`config.mk`:
```
export PLATFORM = asap7
export DESIGN_NAME = ir_queue
export DESIGN_NICKNAME = d
export VERILOG_FILES = /design/src/rtl/ir_queue.sv
export SDC_FILE = /design/constraint.sdc
export NUM_CORES = 1
export LEC_CHECK = 0
export ABC_AREA = 0
export BUFFER_PORTS_ARGS = -buffer_cell BUFx3_ASAP7_75t_R
export CAP_MARGIN = 20
export CORE_UTILIZATION = 45
export CORNER = TC
export CTS_BUF_LIST = BUFx4_ASAP7_75t_R BUFx8_ASAP7_75t_R BUFx16f_ASAP7_75t_R
export CTS_CLUSTER_DIAMETER = 30
export DETAILED_ROUTE_END_ITERATION = 7
export GPL_TIMING_DRIVEN = 0
export PLACE_DENSITY = 0.68
export SETUP_SLACK_MARGIN = 2.0
export SYNTH_ARGS = -nofsm -noshare
export SYNTH_HDL_FRONTEND = slang
export SYNTH_SLANG_ARGS = --single-unit
export TNS_END_PERCENT = 1
```
`constraint.sdc`:
```
# times in ps, capacitances in fF
create_clock -name clk -period 225 [get_ports clk]
set_input_delay 45 -clock clk [delete_from_list [all_inputs] [get_ports clk]]
set_output_delay 45 -clock clk [all_outputs]
set_load 3 [all_outputs]
```
`src/rtl/ir_queue.sv`:
```
// Instruction prefetch queue: circular buffer with head decode, sticky overflow and flush.
// Latency: a word loaded into an empty queue appears at q one cycle later. Loads are dropped (ovf) when full unless adv frees a slot.
// Optional field decode outputs (opcode/operand) are built when IR_QUEUE_DECODE_EN is defined.
module ir_queue #(
  parameter int WIDTH = 12,
  parameter int DEPTH = 4,
  parameter int OPC_W = 4
) (
  input  logic                     clk,
  input  logic                     rst,
  input  logic                     ld,
  input  logic [WIDTH-1:0]         d,
  input  logic                     adv,
  input  logic                     flush,
  output logic [WIDTH-1:0]         q,
  output logic                     valid,
  output logic                     full,
  output logic [$clog2(DEPTH):0]   count,
  output logic                     ovf
`ifdef IR_QUEUE_DECODE_EN
  ,
  output logic [OPC_W-1:0]         opcode,
  output logic [WIDTH-OPC_W-1:0]   operand
`endif
);

  localparam int PW = $clog2(DEPTH);
  localparam int CW = PW + 1;

  logic [PW-1:0]    wptr;
  logic [PW-1:0]    rptr;
  logic [CW-1:0]    cnt;
  logic             ovf_r;
  logic [WIDTH-1:0] mem [DEPTH];

  logic ld_ok;
  logic adv_ok;

  assign valid  = (cnt != '0);
  assign full   = (cnt == CW'(DEPTH));
  assign count  = cnt;
  assign ovf    = ovf_r;
  assign q      = valid ? mem[rptr] : '0;

  // A full queue can still take a load when the head retires in the same cycle.
  assign ld_ok  = ld && (!full || adv);
  assign adv_ok = adv && valid;

`ifdef IR_QUEUE_DECODE_EN
  assign opcode  = q[WIDTH-1:WIDTH-OPC_W];
  assign operand = q[WIDTH-OPC_W-1:0];
`endif

  always_ff @(posedge clk) begin
    if (rst || flush) begin
      wptr  <= '0;
      rptr  <= '0;
      cnt   <= '0;
      ovf_r <= 1'b0;
    end else begin
      if (ld_ok)
        wptr <= wptr + 1'b1;
      if (adv_ok)
        rptr <= rptr + 1'b1;
      case ({ld_ok, adv_ok})
        2'b10:   cnt <= cnt + 1'b1;
        2'b01:   cnt <= cnt - 1'b1;
        default: cnt <= cnt;
      endcase
      if (ld && !ld_ok)
        ovf_r <= 1'b1;
    end
  end

  // Storage is not reset; stale slots are masked by the count.
  always_ff @(posedge clk) begin
    if (!rst && !flush && ld_ok)
      mem[wptr] <= d;
  end

endmodule

```
# Word-level counts from Yosys, hierarchy flattened
# Memories as Yosys holds them, arrays and structs flattened. A register that Yosys moved wholly into a read port is not among the register bits.
# Index checks and enable logic that the tools add are counted.
# Widths: inputs -> output; s select.
# totals
register_bits	8
mem_bits_rw	48
inputBits	17
output_inout_bits	18
wordCells	31
memories	1
# memory_table
name	words	word_bits	rd	rd_clocked_by_memory_dff	write_ports	line	rtl
mem	4	12	1	1	1	34	logic [WIDTH-1:0] mem [DEPTH];
# classes
n_addsub	4
eq_ne	3
mux	6
reduce_logical	13
# ops
operator	count
$mux 12	1
$pmux 3 s2	1
$logic_and 1x1->1	5
$add 2x1->2 const B	2
$logic_not 1->1	4
$mux 2	2
$add 3x1->3 const B	1
$eq 3x3->1 const B	1
$reduce_bool 3->1	1
$sub 3x1->3 const B	1
$eq 2x1->1 const B	1
$eq 2x2->1 const B	1
$logic_or 1x1->1	2
$mux 1	2
$reduce_bool 2->1	1

# Longest topological paths before layout
# Gate-level depths: netlist (run 1).
# depth
word_depth	7
ltp_mapped	7
mapped_depth_nobuf	4

# Worst setup path after synthesis (run 1)
# No wires, ideal clock.
# synth_path
path_type	register to output
start	register cnt[0], in the netlist count[0]
end	output q[10]
arrival_ps	192.7
required_time_ps	180.0
setup_slack_ps	-12.7
path_stages_with_launch	5
n_path_buf	1
cell_sequence	DFFHQNx1 AND3x1 INVx1 BUFx2 OA21x2
# synth_between
elab_chain_len	2
# synth_lines
element	line	rtl
start: declaration	32	logic [CW-1:0] cnt;
start signal: assignment	66	2'b10: cnt <= cnt + 1'b1;
start signal: assignment	67	2'b01: cnt <= cnt - 1'b1;
start signal: assignment	68	default: cnt <= cnt;
$reduce_bool 3->1	39	assign valid = (cnt != '0);
named net valid	16	output logic valid,
$mux 12	43	assign q = valid ? mem[rptr] : '0;
end: declaration	15	output logic [WIDTH-1:0] q,
# The timed path passes the listed nets, and every way through them passes these cells.

==> results of run 1 <==
## synthesized netlist by cell type, types with 7 or more instances
cell type  instances
AND4x1            11
INVx1             58
AO21x2            16
NAND2x1           28
OA211x2           26
BUFx2             17
AND3x1            18
OA21x2            42
OR4x1             24
OR3x1              7
DFFHQNx1          58
AO21x1            11
## per-stage QoR
stage | TNS [ps] | utilization | instances
5_1_grt | -2173 | 0.5558 | 471
3_3_place_gp | -1186 | 0.5211 | 451
4_1_cts | -1672 | 0.5515 | 470
6_report | -1672 | 0.5558 | 471
2_1_floorplan | -64.25 | - | 348
3_5_place_dp | -1278 | 0.5211 | 451
## worst paths after layout
kind,cells after the start,start,endpoint
setup reg to reg,6,count[2]$_SDFFE_PP0P_,wptr[0]$_SDFFE_PP0P_
hold reg to reg,2,mem[2][2]$_DFFE_PP_,mem[2][2]$_DFFE_PP_
setup / recovery,5,flip-flop,q[2]
hold / removal,3,d[0],mem[1][0]$_DFFE_PP_
## cell families after synthesis
family                 after synthesis  synth area share
AO/OA/AOI/OAI                       98            0.2413
flip-flops                          58            0.3977
AND/OR/NAND/NOR                    102            0.2290
XOR/XNOR                             2          0.007542
buffers and inverters               88            0.1244
## layout make-up
cell class,count,share of cell area
Sequential cell,58,0.3334
Timing Repair Buffer,37,0.07295
Clock buffer,14,0.03245
Buffer,30,0.06548
Inverter,58,0.05055
Clock inverter,2,0.002298
Multi-Input combinational cell,202,0.4026
Tap cell,70,0.04021
## sequential cells by signal, indices dropped and copies added, names as in the netlist, named ones only
name   flops
wptr       2
rptr       2
count      3
ovf        1
mem       48
## power by group
group          leakage [nW]  internal, mW  switching, mW  total, mW
combinational          38.6        0.0780         0.0588      0.137
sequential             13.0         0.361         0.0201      0.381
clock                  2.13         0.133          0.109      0.242
total                  53.8         0.572          0.188      0.760
## repair_timing
action                                  CTS  global route
setup buffers                             3             1
resized for setup                        23             5
pin swaps                                23             1
endpoints found under the setup margin   63            67
hold endpoints to repair                  0             0
## critical path: stages, from the launching register on
cell,delay (ps)
DFFHQNx1,63
BUFx3,41
NAND2x1,12
OA211x2,36
OA21x2,25
BUFx3,21
## layer usage
| metal | vias to the layer above | GRT usage | share of wire |
|---|---|---|---|
| M1 | 1281 | - | - |
| M2 | 1704 | 0.2065 | 0.41 |
| M3 | 190 | 0.1620 | 0.46 |
| M4 | 20 | 0.02352 | 0.11 |
| M5 | 0 | 0.02526 | 0.019 |
| M6 | 0 | 0 | 0 |
| M7 | - | 0 | 0 |
==> flow_summary.toml, run 1 <==
[power_and_ir_drop]
power-per-cell-area_nw_per_um2 = 14970
peakVddDrop_uv = 4727
leakage_nw = 53.76
total_power_mw = 0.7601

[sta]
holdWs_ps = 19.53
hold_viol_final = 0
worst_clock_skew_ps = 3.201
layout_setup_ws_ps = -81.31
rsz0062_at_grt = "true"
fmax_ghz = 3.265
period_share = 1.361
setup_viol = 61
fin_crit_ps = 306.3
worst_slew_pin_slew_ps = 73.09
drv_slew = 0
slew_headroom = 0.7716

[layout]
drive_above_1_share = 0.4613
area_delta_synth_final_pct = 19.37
layout_common_cells = "57 x DFFHQNx1, 56 x INVx1, 42 x OA21x2"
postLayoutCellArea_sq_um = 50.77
nets = 413
diodes = 0
layout_commonest_cell = "DFFHQNx1"
multi_input_area_sq_um = 20.44
fillers = 513
seq_area_sq_um = 16.93

[outcome]
outcome = "complete, but fails checks"
violations = "negative setup slack"

[synthesis]
yosysWarnings = 1
syn-num-nets = 365
synth.largest_area_cell = "DFFHQNx1"
synth.yosys.seq_area_share = 0.3977
synth_area_per_cell_sq_um = 0.1222
synth.ff_latch_count = 58
synth_area_leaders = "DFFHQNx1 40%, OA21x2 10%, OA211x2 7.1%, INVx1 6.0%, NAND2x1 5.8%"
synth_top_area_frac = 0.3977
synth_area_sq_um = 42.53
synthDistinctLibCells = 26
synthArstFlopShare = 0
synthCells = 348
synth_ff_type = "DFFHQNx1"

[clocking]
cts.path.max_buffers = 2
cts_sinks = 58
ctsHoldBuffers = 0
clk_pin_slew_worst_paths_ps = 20
cts-buffers-inserted = 9
cts-root-buf = "BUFx4"
clock_latency_ps = 60
htree_num_levels = 3
cts_tree = "done"

[route]
wl_per_cell_microns = 1.983
wl_m4_microns = 99
m2_length_microns = 382
drt_wl_total_microns = 934
vias_per_cell = 6.783
vias = 3195
initialDrtViolationCount = 55
drtPass1Iterations = 4
ant_nets = 0
wl_m3_microns = 433
drc = 0

[place]
hpwl_microns = 667.7
place_congestion = 0.5495
port_buffers = 33
pre_cts_ws_ps = -35.17
dpl-instance-area_sq_um = 47.60

[floorplanning]
core_area_sq_um = 91.34
die_area_sq_um = 137.4
io_pins = 35
initial_core_util = 0.4656
placementRows = 35
die_y_microns = 11.72
die_w_microns = 11.72

[critical_path]
critPathMaxFanout = 10
worstPathRequired_ps = 180
worstSetupPathType = "reg -> out"
crit_arrival_ps = 261
end_kind = "output pin"
cp-start-kind = "flip-flop"
ff2ff_setup_slack_ps = -19

[min_path]
hp-class = "in -> reg"

[grt]
grt_max_degree = 11
grt_remaining_overflow = 0
grt_usage = 0.08543
grt_pass1_wl_microns = 1456
grt_pass1_vias = 2983

[job]
maxCapViolCount = 0
No activity file was read; power rests on OpenSTA's default activity.
==> run 2, diff against run 1 <==
--- a/constraint.sdc
+++ b/constraint.sdc
@@ -4,2 +4,2 @@
 set_output_delay 45 -clock clk [all_outputs]
-set_load 3 [all_outputs]
+set_load 1 [all_outputs]
==> flow_summary.toml, run 2 (synthesized netlist as in run 1, its figures left out) <==
[floorplanning]
die_w_microns = 11.72
io_pins = 35
core_area_sq_um = 91.34
placementRows = 35
initial_core_util = 0.4656
die_y_microns = 11.72
die_area_sq_um = 137.4

[critical_path]
rr_startpoint = "count[2]$_SDFFE_PP0P_"
cp_slowest_cell = "DFFHQNx1"
cpMostUsedCell = "BUFx6f"
reg2reg_depth = 6
cp_cell_sequence = "BUFx6f, BUFx6f, NAND2x1, OA211x2, OA21x2, BUFx3"
cp-start-kind = "flip-flop"
ff2ff_setup_slack_ps = -20
slowest_delay_ps = 66
crit_arrival_ps = 262
critPathMaxFanout = 6
worstSetupPathType = "reg -> out"
endpoint = "q[2]"
worstPathRequired_ps = 180
r2r_end = "wptr[0]$_SDFFE_PP0P_"
end_kind = "output pin"

[grt]
grt_remaining_overflow = 0
grt_pass1_wl_microns = 1427
grt_max_degree = 11
grt_pass1_vias = 2979
grt_usage = 0.08305

[layout]
fillers = 485
diodes = 0
layout_common_cells = "57 x DFFHQNx1, 56 x INVx1, 42 x OA21x2"
fin_util = 0.5563
regMostFlops = "mem"
nets = 413
area_delta_synth_final_pct = 19.47
seq_area_sq_um = 16.93
postLayoutCellArea_sq_um = 50.81
drive_above_1_share = 0.4638
final_cells = 471
layout_commonest_cell = "DFFHQNx1"
multi_input_area_sq_um = 20.46
largest_reg_flops = 48

[clocking]
cts.path.max_buffers = 2
cts_sinks = 58
cts_tree = "done"
clock_latency_ps = 61
cts-buffers-inserted = 9
clk_pin_slew_worst_paths_ps = 22
ctsHoldBuffers = 0
htree_num_levels = 3
cts-root-buf = "BUFx4"

[place]
port_buffers = 33
place_inst = 451
hpwl_microns = 664.7
dpl-instance-area_sq_um = 47.59
place_congestion = 0.5469
pre_cts_ws_ps = -31.60

[sta]
slew_headroom = 0.7807
drv_slew = 0
fin_crit_ps = 306.7
worst_slew_pin_slew_ps = 70.18
worst_clock_skew_ps = 3.505
hold_viol_final = 0
rsz0062_at_grt = "true"
fmax_ghz = 3.261
layout_setup_ws_ps = -81.70
setup_viol = 61
period_share = 1.363
tns_ps = -1668

[route]
wl_per_cell_microns = 1.975
initialDrtViolationCount = 53
ant_nets = 0
drtPass1Iterations = 3
vias = 3193
drc = 0
drt_wl_total_microns = 930
vias_per_cell = 6.779

[power_and_ir_drop]
power-per-cell-area_nw_per_um2 = 15560
leakage_nw = 53.49
peakVddDrop_uv = 6429

[outcome]
violations = "negative setup slack"
outcome = "complete, but fails checks"

[min_path]
hp-class = "in -> reg"
worstHoldStart = "d[5]"

[job]
maxCapViolCount = 0
## run 2: cell types whose count changed in the layout (fill, tap and decap cells not counted)
cell     previous run  this run
AND3x1             17        16
AND3x2              1         2
BUFx16f             0         2
BUFx3              37        40
BUFx4              11        10
BUFx4f              4         6
BUFx6f             17        12
BUFx8               3         1
INVx3               0         1
## run 2: power by group
group | switching (mW) | internal [mW] | leakage, nW | total (mW)
clock | 0.118 | 0.157 | 2.61 | 0.276
combinational | 0.0568 | 0.0775 | 37.8 | 0.134
sequential | 0.0201 | 0.360 | 13.0 | 0.381
## run 2: worst max-delay path: cells and delay by family, from the launching register on
family | cells | cell delay, ps
flip-flops | 1 | 66
AO/OA/AOI/OAI | 2 | 61
AND/OR/NAND/NOR | 1 | 7
buffers and inverters | 3 | 65
## run 2: cell type report
cell class,instances,share of cell area
tap,70,0.04017
clock buffer,13,0.03615
multi-input combinational,202,0.4026
sequential,58,0.3331
timing repair buffer,37,0.06714
clock inverter,3,0.003443
inverter,58,0.05079
buffer,30,0.06657
## run 2: worst min path at each step
stage / to / slack (ps) / cells past startpoint
3_5_place_dp: mem[2][9]$_DFFE_PP_ / 67 / 2
4_1_cts: mem[1][0]$_DFFE_PP_ / 19 / 3
6_report: mem[1][5]$_DFFE_PP_ / 19 / 3
5_1_grt: mem[1][5]$_DFFE_PP_ / 17 / 3
3_3_place_gp: rptr[0]$_SDFFE_PP0P_ / 67 / 2
2_1_floorplan: mem[1][0]$_DFFE_PP_ / 64 / 2
## run 2: what timing repair did
item | 4_1_cts | 5_1_grt
setup buffers | 4 | 0
setup endpoints to repair | 62 | 64
gates resized for setup | 24 | 4
pin swaps | 16 | 5
## run 2: metal layers
layer	track usage	vias to the layer above	wire, microns	share of wire
M4	0.02440	22	88	0.095
M6	0	0	0	0
M3	0.1595	179	431	0.46
M7	0	-	0	0
M1	-	1281	-	-
M2	0.1997	1711	393	0.42
M5	0.02130	0	18	0.019
## run 2: metrics by stage
step           power (mW)  hold slack [ps]
2_1_floorplan      0.4986            63.52
3_3_place_gp       0.5241            66.93
3_5_place_dp       0.5250            67.08
4_1_cts            0.7908            18.84
5_1_grt            0.8078            16.88
6_report           0.7904            19.01
==> run 3, diff against run 2 <==
ABC_AREA = 1   (was 0)
==> flow_summary.toml, run 3 <==
[layout]
nets = 354
drive_above_1_share = 0.4094
regMostFlops = "mem"
layout_commonest_cell = "DFFHQNx1"
fillers = 449
area_delta_synth_final_pct = 19.48
multi_input_area_sq_um = 19.95
diodes = 0
seq_area_sq_um = 16.91
layout_common_cells = "58 x DFFHQNx1, 53 x NAND2x1, 50 x OA21x2"
postLayoutCellArea_sq_um = 46.41
final_cells = 410
largest_reg_flops = 48

[route]
vias = 2629
drt_wl_total_microns = 733
wl_per_cell_microns = 1.788
drc = 0
drtPass1Iterations = 2
vias_per_cell = 6.412
ant_nets = 0
initialDrtViolationCount = 27

[floorplanning]
die_y_microns = 11.29
placementRows = 34
initial_core_util = 0.4582
die_area_sq_um = 127.5
die_w_microns = 11.29
io_pins = 35
core_area_sq_um = 84.77

[sta]
drv_slew = 0
worst_slew_pin_slew_ps = 155.2
hold_viol_final = 0
period_share = 1.318
tns_ps = -4130
worst_clock_skew_ps = 3.336
fmax_ghz = 3.372
setup_viol = 67
holdWs_ps = 8.173
slew_headroom = 0.5151
layout_setup_ws_ps = -71.57
fin_crit_ps = 296.6
rsz0062_at_grt = "true"

[critical_path]
worstSetupPathType = "reg -> out"
cp-start-kind = "flip-flop"
worstPathRequired_ps = 180
end_kind = "output pin"
critPathMaxFanout = 10
crit_arrival_ps = 252

[synthesis]
synth_area_leaders = "DFFHQNx1 44%, OA21x2 13%, NAND2x1 12%, AO21x1 11%, AOI21x1 5.1%"
synthArstFlopShare = 0
synthTopCellsByCount = "58 x DFFHQNx1, 53 x NAND2x1, 50 x OA21x2"
synthDistinctLibCells = 20
synth.ff_latch_count = 58
synth.most_common_cell = "DFFHQNx1"
synth_area_per_cell_sq_um = 0.1358
synth.yosys.seq_area_share = 0.4354
synthCells = 286
synth_top_area_frac = 0.4354
yosysWarnings = 1
syn-num-nets = 303
synth_ff_type = "DFFHQNx1"
synth.largest_area_cell = "DFFHQNx1"
synth_area_sq_um = 38.84

[power_and_ir_drop]
total_power_mw = 0.7526
power-per-cell-area_nw_per_um2 = 16220
leakage_nw = 46.11
peakVddDrop_uv = 4305

[clocking]
cts-buffers-inserted = 9
cts-root-buf = "BUFx4"
cts_sinks = 58
cts_tree = "done"
clock_latency_ps = 60
clk_pin_slew_worst_paths_ps = 21
htree_num_levels = 3
ctsHoldBuffers = 0
cts.path.max_buffers = 2

[place]
place_congestion = 0.5354
hpwl_microns = 491.6
port_buffers = 34
dpl-instance-area_sq_um = 43.80
place_inst = 388

[grt]
grt_pass1_wl_microns = 1202
grt_max_degree = 11
grt_remaining_overflow = 0
grt_usage = 0.07694
grt_pass1_vias = 2558

[outcome]
violations = "negative setup slack"
outcome = "complete, but fails checks"

[job]
maxCapViolCount = 0

[min_path]
hp-class = "in -> reg"
==> run 3: worst paths after layout <==
path | startpoint | end | slack (ps) | cells after the start
max | flip-flop | q[5] | -72 | 6
min | d[9] | mem[2][9]$_DFFE_PP_ | 8 | 2
max reg2reg | count[1]$_SDFFE_PP0P_ | mem[0][6]$_DFFE_PP_ | -68 | 7
min reg2reg | mem[3][8]$_DFFE_PP_ | mem[3][8]$_DFFE_PP_ | 65 | 2
==> run 3: cell families after synthesis <==
kind of cell           synth area share
AO/OA/AOI/OAI                    0.3078
XOR/XNOR                       0.004129
AND/OR/NAND/NOR                  0.2001
buffers and inverters           0.05255
flip-flops                       0.4354
==> run 3: per-layer routing <==
metal,vias to the layer above,wire (microns),share of wire,track usage
M1,1061,-,-,-
M2,1442,299,0.41,0.1634
M3,101,360,0.49,0.1579
M4,25,52,0.071,0.02680
M5,0,21,0.029,0.02647
M6,0,0,0,0
M7,-,0,0,0
==> run 3: final cells by class <==
cell class,instances,area share
repair buffers,40,0.07540
inverters,12,0.01225
clock buffers,14,0.03393
clock inverters,2,0.002828
flip-flops and latches,58,0.3644
plain buffers,16,0.03864
multi-input cells,200,0.4298
well taps,68,0.04273
==> run 3: power by group <==
| group | switching (mW) | internal [mW] | total (mW) |
|---|---|---|---|
| combinational | 0.0541 | 0.0821 | 0.136 |
| sequential | 0.0227 | 0.359 | 0.382 |
| clock | 0.107 | 0.127 | 0.234 |
==> run 3: critical path, cell delays in order, from the launching register on <==
cell	delay, ps
DFFHQNx1	62
BUFx3	29
BUFx6f	22
AO21x1	21
AO21x1	23
AOI21x1	13
BUFx3	19
==> run 3: metrics by stage <==
| stage | setup WS [ps] | util |
|---|---|---|
| 5_1_grt | -80.36 | 0.5475 |
| 6_report | -71.57 | 0.5475 |
| 3_5_place_dp | -64.50 | 0.5167 |
| 4_1_cts | -71.97 | 0.5464 |
| 2_1_floorplan | -44.52 | - |
| 3_3_place_gp | -65.01 | 0.5167 |
==> run 3: timing repair <==
item / CTS / global route
hold endpoints to repair: 0 / 0
setup buffers: 5 / 1
pin swaps: 5 / 0
resized for setup: 15 / 0
setup endpoints to repair: 69 / 69
